$ cat src/rtl/cic_pkg.sv
// Shared arithmetic helpers for the CIC integrator and comb sections.
//   cic_mode_e : wrap-around or saturating accumulation
//   add_ovf    : width-limited signed add with overflow flag and optional clamp
package cic_pkg;

  localparam int unsigned CIC_MAX_W = 64;

  typedef enum logic {
    CIC_WRAP = 1'b0,
    CIC_SAT  = 1'b1
  } cic_mode_e;

  typedef struct packed {
    logic                 ovf;
    logic [CIC_MAX_W-1:0] sum;
  } cic_add_t;

  // Operands are sign-extended to CIC_MAX_W; only sum[width-1:0] is meaningful.
  function automatic cic_add_t add_ovf(input logic [CIC_MAX_W-1:0] a,
                                       input logic [CIC_MAX_W-1:0] b,
                                       input int unsigned          width,
                                       input cic_mode_e            mode);
    cic_add_t             r;
    logic [CIC_MAX_W-1:0] raw;
    logic [CIC_MAX_W-1:0] max_v;
    logic [CIC_MAX_W-1:0] min_v;
    logic [5:0]           msb;
    logic                 sa;
    logic                 sb;
    msb   = 6'(width - 1);
    raw   = a + b;
    sa    = a[msb];
    sb    = b[msb];
    max_v = (CIC_MAX_W'(1) << msb) - CIC_MAX_W'(1);
    min_v = ~max_v;
    // Same-sign operands whose sum flips sign have left the representable range.
    r.ovf = (sa == sb) && (raw[msb] != sa);
    r.sum = raw;
    if (mode == CIC_SAT && r.ovf) begin
      r.sum = sa ? min_v : max_v;
    end
    return r;
  endfunction

endpackage

$ cat src/rtl/cic_integrator_chain_if.sv
// Sample/result bundle of the CIC integrator chain.
//   master : sample source (drives in_valid, in_data, clear, clr_ovf)
//   slave  : integrator chain (drives out_valid, out_data, ovf_pulse, ovf_sticky)
interface cic_integrator_chain_if #(
  parameter int unsigned IN_WIDTH  = 8,
  parameter int unsigned ACC_WIDTH = 16,
  parameter int unsigned N_STAGES  = 3
);

  logic                        in_valid;
  logic signed [IN_WIDTH-1:0]  in_data;
  logic                        clear;
  logic                        clr_ovf;
  logic                        out_valid;
  logic signed [ACC_WIDTH-1:0] out_data;
  logic [N_STAGES-1:0]         ovf_pulse;
  logic [N_STAGES-1:0]         ovf_sticky;

  modport master (
    output in_valid, in_data, clear, clr_ovf,
    input  out_valid, out_data, ovf_pulse, ovf_sticky
  );

  modport slave (
    input  in_valid, in_data, clear, clr_ovf,
    output out_valid, out_data, ovf_pulse, ovf_sticky
  );

endinterface

$ cat src/rtl/cic_integrator_stage.sv
// One signed integrator: acc <= acc + addend when en, synchronous clear.
//   clk, rstn : clock, async active-low reset
//   en        : advance the accumulator
//   clear     : zero the accumulator (wins over en)
//   addend    : value added this update
//   acc       : registered accumulator
//   ovf_c     : overflow of the update that en would commit this cycle
module cic_integrator_stage
  import cic_pkg::*;
#(
  parameter int unsigned ACC_WIDTH = 16,
  parameter cic_mode_e   MODE      = CIC_WRAP
) (
  input  logic                        clk,
  input  logic                        rstn,
  input  logic                        en,
  input  logic                        clear,
  input  logic signed [ACC_WIDTH-1:0] addend,
  output logic signed [ACC_WIDTH-1:0] acc,
  output logic                        ovf_c
);

  cic_add_t res;
  logic     unused_sum_bits;

  // Candidate update and its overflow.
  always_comb begin
    res   = add_ovf(CIC_MAX_W'(acc), CIC_MAX_W'(addend), ACC_WIDTH, MODE);
    ovf_c = res.ovf;
  end

  // Bits of the wide sum above ACC_WIDTH are don't-care.
  assign unused_sum_bits = ^res.sum;

  // Accumulator register.
  always_ff @(posedge clk or negedge rstn) begin
    if (!rstn) begin
      acc <= '0;
    end else if (clear) begin
      acc <= '0;
    end else if (en) begin
      acc <= ACC_WIDTH'(res.sum);
    end
  end

endmodule

$ cat src/rtl/cic_integrator_chain.sv
// Cascade of N_STAGES signed integrators sharing one sample enable.
//   clk, rstn : clock, async active-low reset
//   bus       : slave side of cic_integrator_chain_if
//               in_valid/in_data sample, clear (accumulators), clr_ovf (sticky flags),
//               out_valid/out_data last-stage result, ovf_pulse/ovf_sticky per-stage overflow
module cic_integrator_chain
  import cic_pkg::*;
#(
  parameter int unsigned IN_WIDTH  = 8,
  parameter int unsigned ACC_WIDTH = 16,
  parameter int unsigned N_STAGES  = 3,
  parameter int unsigned SATURATE  = 0
) (
  input  logic                   clk,
  input  logic                   rstn,
  cic_integrator_chain_if.slave  bus
);

  localparam cic_mode_e MODE = (SATURATE != 0) ? CIC_SAT : CIC_WRAP;

  // Parameter legality.
  if (ACC_WIDTH < IN_WIDTH) begin : g_bad_acc_width
    $error("cic_integrator_chain: ACC_WIDTH must be >= IN_WIDTH");
  end
  if (ACC_WIDTH > CIC_MAX_W) begin : g_bad_max_width
    $error("cic_integrator_chain: ACC_WIDTH exceeds CIC_MAX_W");
  end
  if (N_STAGES < 1 || N_STAGES > 8) begin : g_bad_stages
    $error("cic_integrator_chain: N_STAGES must be 1..8");
  end

  logic signed [ACC_WIDTH-1:0] acc    [N_STAGES];
  logic signed [ACC_WIDTH-1:0] addend [N_STAGES];
  logic [N_STAGES-1:0]         stage_ovf_c;
  logic [N_STAGES-1:0]         new_ovf_c;
  logic                        upd_c;
  logic                        out_valid;
  logic [N_STAGES-1:0]         ovf_pulse;
  logic [N_STAGES-1:0]         ovf_sticky;

  // A sample is committed only when valid and not discarded by clear.
  assign upd_c     = bus.in_valid & ~bus.clear;
  assign new_ovf_c = upd_c ? stage_ovf_c : '0;

  // Stage k adds the pre-update value of stage k-1; stage 0 adds the sign-extended sample.
  for (genvar k = 0; k < int'(N_STAGES); k++) begin : g_stage
    if (k == 0) begin : g_first
      assign addend[k] = ACC_WIDTH'(bus.in_data);
    end else begin : g_next
      assign addend[k] = acc[k-1];
    end

    cic_integrator_stage #(
      .ACC_WIDTH (ACC_WIDTH),
      .MODE      (MODE)
    ) u_stage (
      .clk    (clk),
      .rstn   (rstn),
      .en     (bus.in_valid),
      .clear  (bus.clear),
      .addend (addend[k]),
      .acc    (acc[k]),
      .ovf_c  (stage_ovf_c[k])
    );
  end

  // Valid, overflow pulse and sticky flags; a new overflow wins over clr_ovf.
  always_ff @(posedge clk or negedge rstn) begin
    if (!rstn) begin
      out_valid  <= 1'b0;
      ovf_pulse  <= '0;
      ovf_sticky <= '0;
    end else begin
      out_valid  <= upd_c;
      ovf_pulse  <= new_ovf_c;
      ovf_sticky <= (bus.clr_ovf ? '0 : ovf_sticky) | new_ovf_c;
    end
  end

  assign bus.out_valid  = out_valid;
  assign bus.out_data   = acc[N_STAGES-1];
  assign bus.ovf_pulse  = ovf_pulse;
  assign bus.ovf_sticky = ovf_sticky;

endmodule

$ cat src/flat_wrapper.sv
// flat-port wrapper written by rule: the top's interface ports become plain ports
module cic_integrator_chain_flat import cic_pkg::*;
#(
  parameter int unsigned IN_WIDTH  = 8,
  parameter int unsigned ACC_WIDTH = 16,
  parameter int unsigned N_STAGES  = 3,
  parameter int unsigned SATURATE  = 0
)
  (clk, rstn, bus_in_valid, bus_in_data, bus_clear, bus_clr_ovf, bus_out_valid, bus_out_data, bus_ovf_pulse, bus_ovf_sticky);
  cic_integrator_chain_if #(.IN_WIDTH(IN_WIDTH), .ACC_WIDTH(ACC_WIDTH), .N_STAGES(N_STAGES)) bus_i ();
  input  logic clk;
  input  logic rstn;
  input wire logic [$bits(bus_i.in_valid)-1:0] bus_in_valid;
  input wire logic [$bits(bus_i.in_data)-1:0] bus_in_data;
  input wire logic [$bits(bus_i.clear)-1:0] bus_clear;
  input wire logic [$bits(bus_i.clr_ovf)-1:0] bus_clr_ovf;
  output wire logic [$bits(bus_i.out_valid)-1:0] bus_out_valid;
  output wire logic [$bits(bus_i.out_data)-1:0] bus_out_data;
  output wire logic [$bits(bus_i.ovf_pulse)-1:0] bus_ovf_pulse;
  output wire logic [$bits(bus_i.ovf_sticky)-1:0] bus_ovf_sticky;
  assign bus_i.in_valid = bus_in_valid;
  assign bus_i.in_data = bus_in_data;
  assign bus_i.clear = bus_clear;
  assign bus_i.clr_ovf = bus_clr_ovf;
  assign bus_out_valid = bus_i.out_valid;
  assign bus_out_data = bus_i.out_data;
  assign bus_ovf_pulse = bus_i.ovf_pulse;
  assign bus_ovf_sticky = bus_i.ovf_sticky;
  cic_integrator_chain #(.IN_WIDTH(IN_WIDTH), .ACC_WIDTH(ACC_WIDTH), .N_STAGES(N_STAGES), .SATURATE(SATURATE)) u_core (.clk(clk), .rstn(rstn), .bus(bus_i));
endmodule
$ cat config.mk
export PLATFORM = asap7
export DESIGN_NAME = cic_integrator_chain_flat
export DESIGN_NICKNAME = d
export VERILOG_FILES = /design/src/rtl/cic_pkg.sv /design/src/rtl/cic_integrator_chain_if.sv /design/src/rtl/cic_integrator_stage.sv /design/src/rtl/cic_integrator_chain.sv /design/src/flat_wrapper.sv
export SDC_FILE = /design/constraint.sdc
export NUM_CORES = 1
export LEC_CHECK = 0
export ABC_AREA = 1
export BUFFER_PORTS_ARGS = -buffer_cell BUFx2_ASAP7_75t_R
export CAP_MARGIN = 40
export CELL_PAD_IN_SITES_DETAIL_PLACEMENT = 0
export CELL_PAD_IN_SITES_GLOBAL_PLACEMENT = 1
export CORE_ASPECT_RATIO = 0.75
export CORE_UTILIZATION = 53
export CORNER = TC
export DETAILED_ROUTE_END_ITERATION = 7
export MAX_ROUTING_LAYER = M5
export PLACE_DENSITY_LB_ADDON = 0.15
export SLEW_MARGIN = 10
export SYNTH_ARGS = -nofsm -noshare
export SYNTH_HDL_FRONTEND = slang
export SYNTH_SLANG_ARGS = --single-unit
$ cat constraint.sdc
# times in ps, capacitances in fF
create_clock -name clk -period 940 [get_ports clk]
set_clock_uncertainty 15 [all_clocks]
set_input_delay 47 -clock clk [delete_from_list [all_inputs] [get_ports clk]]
set_output_delay 47 -clock clk [all_outputs]
set_load 1 [all_outputs]
==> qor.csv <==
metric;value;unit
status;completed;
M2 Routed Length;654;µm
Setup Crit Path Kind;reg2reg;
M2 usage;21.9;%
DRC violations left;0;
syn avg cell area;0.119;µm²
layer with the highest usage;M2;
# diodes;0;
hold slack;6.27;ps
Slew HR;25.2;%
Final ANT Viol Nets;0;
Resized Gates After CTS;0;
count leader, synth;INVx1;
row cnt;40;
Max Slew Vio Count;0;
GRT M3 Usage;17.4;%
IO Pins;36;
leading area contributor after synthesis;DFFASRHQNx1;
Setup-failing EPs final;0;
Crit path largest cell delay;92;ps
GRT Residual Overflow;0;
Internal;112;µW
wire length on M4;78;µm
Post-Syn Instances;714;
sequential share of the synthesized area;24.6;%
per-cell routed wire length;1.73;µm
vias per cell;6.65;
final wirelength;1480;µm
Synth top cells by count;INVx1, NAND2x1, NOR2x1;
switching part of the total;45.9;%
GRT Resource Usage Total;11.4;%
worst-skew pair later-pin latency;62;ps
Die H;12.9;µm
Starting DRT DRC Count;88;
Max Root-Sink Buffers;2;
Synth cell types;33;
die width;16.6;µm
FFs w/ async S/R, synth;100;%
Synth Flop Type;DFFASRHQNx1;
Yosys reg bits;55;
post-synth top area share;24.6;%
top cells by area, synth;DFFASRHQNx1, OAI21x1, NAND2x1;
Initial Util;54.0;%
Worst-path clk slew;31;ps
Max Freq;2810;MHz
CP cell instances;INVx1 -> FAx1 -> INVx1 -> NAND3x1 -> AOI21x1 -> INVx1 -> NAND2x1 -> AND2x2 -> OAI21x1;
crit share post-route;37.9;%
WP buf/inv;3;
critical path peak fanout;6;
WP data required;968;ps
share of layout cells above drive strength 1;23.0;%
port bufs;35;
CTS H-tree lvls;2;
startpoint types;flop;
largest net degree at the start of global routing;56;
CTS tree;built;
die area;215;µm²
Final Hold Viols;0;
max_cap viols;0;
layout net count;789;
vias in the first global route;5363;
Slew @ Worst Pin;239;ps
setup bufs post-CTS;0;
maximum VDD drop;875;µV
Global Route M4 Usage;1.45;%
leakage;0.0682;µW
fin util;57.3;%
crit-path most repeated cell;INVx1;
vias;5680;
Crit path max-delay family;flip-flops;
Worst Path Arrival;384;ps
mapped cell area;84.7;µm²
CP Capture Type;flop;
power share of the sequential group;32.1;%
synth warn;1;
fin crit period;356;ps
setup TNS;0;ps
CTS Sinks;55;
hold crit path type;in2reg;
RSZ-0062 raised after global routing;false;
dpl hpwl;1180;µm
Initial DRT Pass Iterations;3;
clock power share;20.1;%
core area;157;µm²
root buf cell;BUFx4;
clock buffer count from CTS;5;
net load switching power;95.0;µW
first-pass GRT wire length;2480;µm
global placement routability congestion;0.609;
area delta synth->final;6.20;%
CP max-delay cell;DFFASRHQNx1;
WL M3;709;µm
combinational share of power;47.9;%
pwr dens;2300;nW/µm²
[worst paths after layout]
kind / startpoint / endpoint / slack [ps] / depth (start not counted)
max: u_core.g_stage[0].u_stage.acc[1] / u_core.g_stage[1].u_stage.acc[10] / 584 / 9
min: bus_in_data[0] / u_core.g_stage[0].u_stage.acc[0] / 6 / 3
max reg2reg: u_core.g_stage[0].u_stage.acc[1] / u_core.g_stage[1].u_stage.acc[10] / 584 / 9
min reg2reg: u_core.g_stage[2].u_stage.acc[1] / u_core.g_stage[2].u_stage.acc[1] / 44 / 1
max in group asynchronous: rstn / u_core.g_stage[0].u_stage.acc[11] / 845 / 5
min in group asynchronous: rstn / u_core.g_stage[2].u_stage.acc[2] / 8 / 4
[state kept, by name, summed over array words and instances (netlist names)]
| signal | count |
|---|---|
| u_core.g_stage.u_stage.acc | 48 |
| u_core.bus.ovf_sticky | 3 |
| u_core.bus.ovf_pulse | 3 |
| u_core.bus.out_valid | 1 |
[repair_timing]
item / CTS / global route
hold endpoints to repair: 3 / 14
hold buffers: 4 / 3
setup endpoints to repair: 0 / 0
[layer usage]
layer | vias to the layer above | part of all wire [%]
M7 | - | 0
M1 | 2292 | -
M5 | 0 | 2.2
M6 | 0 | 0
M3 | 181 | 48
M2 | 3179 | 44
M4 | 28 | 5.3
[power groups by stage]
| stage | Combinational [µW] | Sequential [µW] | Clock, µW |
|---|---|---|---|
| after detailed placement | 97.9 | 67.9 | 0 |
| after global placement | 96.7 | 67.5 | 0 |
| after global routing | 104 | 67.2 | 44.4 |
| after CTS | 98.4 | 66.3 | 42.3 |
| final | 99.1 | 66.3 | 41.5 |
| after floorplan | 99.8 | 59.0 | 0 |
[worst reg2reg max path: cells and delay by family, from the launching register on]
| kind | cells | stage delay (ps) |
|---|---|---|
| flip-flops | 1 | 92 |
| AND/OR/NAND/NOR | 3 | 64 |
| buffers and inverters | 3 | 87 |
| adder cells (fa/ha/maj) | 1 | 50 |
| AO/OA/AOI/OAI | 2 | 29 |
[cells in the final DEF (no fill, tap or decap), drive strengths merged, types with 19 or more instances in the layout]
cell type / count
AND2: 38
AO21: 30
AOI21: 55
BUF: 53
DFFASRHQN: 55
INV: 111
NAND2: 94
NOR2: 89
OAI21: 75
TIEHI: 55
XNOR2: 19
XOR2: 34
[through the flow]
step	cells	setup slack [ps]	instance area, µm²	total power [µW]
CTS	849	585	89.1	207
floorplan	768	623	87.0	159
global route	854	568	89.9	216
finish	854	584	89.9	207
global placement	837	545	87.9	164
detailed placement	837	539	87.9	166
[cell families after synthesis]
| group | synth area share [%] |
|---|---|
| other cells | 0.0517 |
| flops | 24.6 |
| buf+inv | 10.8 |
| simple gates | 25.4 |
| compound gates | 27.4 |
| fa+ha+maj | 1.65 |
| xor+xnor | 10.1 |
[cell type report]
cell class	instances	area, µm²
Clock buffer	7	0.889
Clock inverter	1	0.0729
Fill cell	865	67.0
Inverter	110	4.91
Multi-Input combinational cell	500	54.6
Sequential cell	55	20.8
Tap cell	80	2.33
Tie cell	55	2.41
Timing Repair Buffer	46	3.82
No activity file was read; power rests on OpenSTA's default activity.
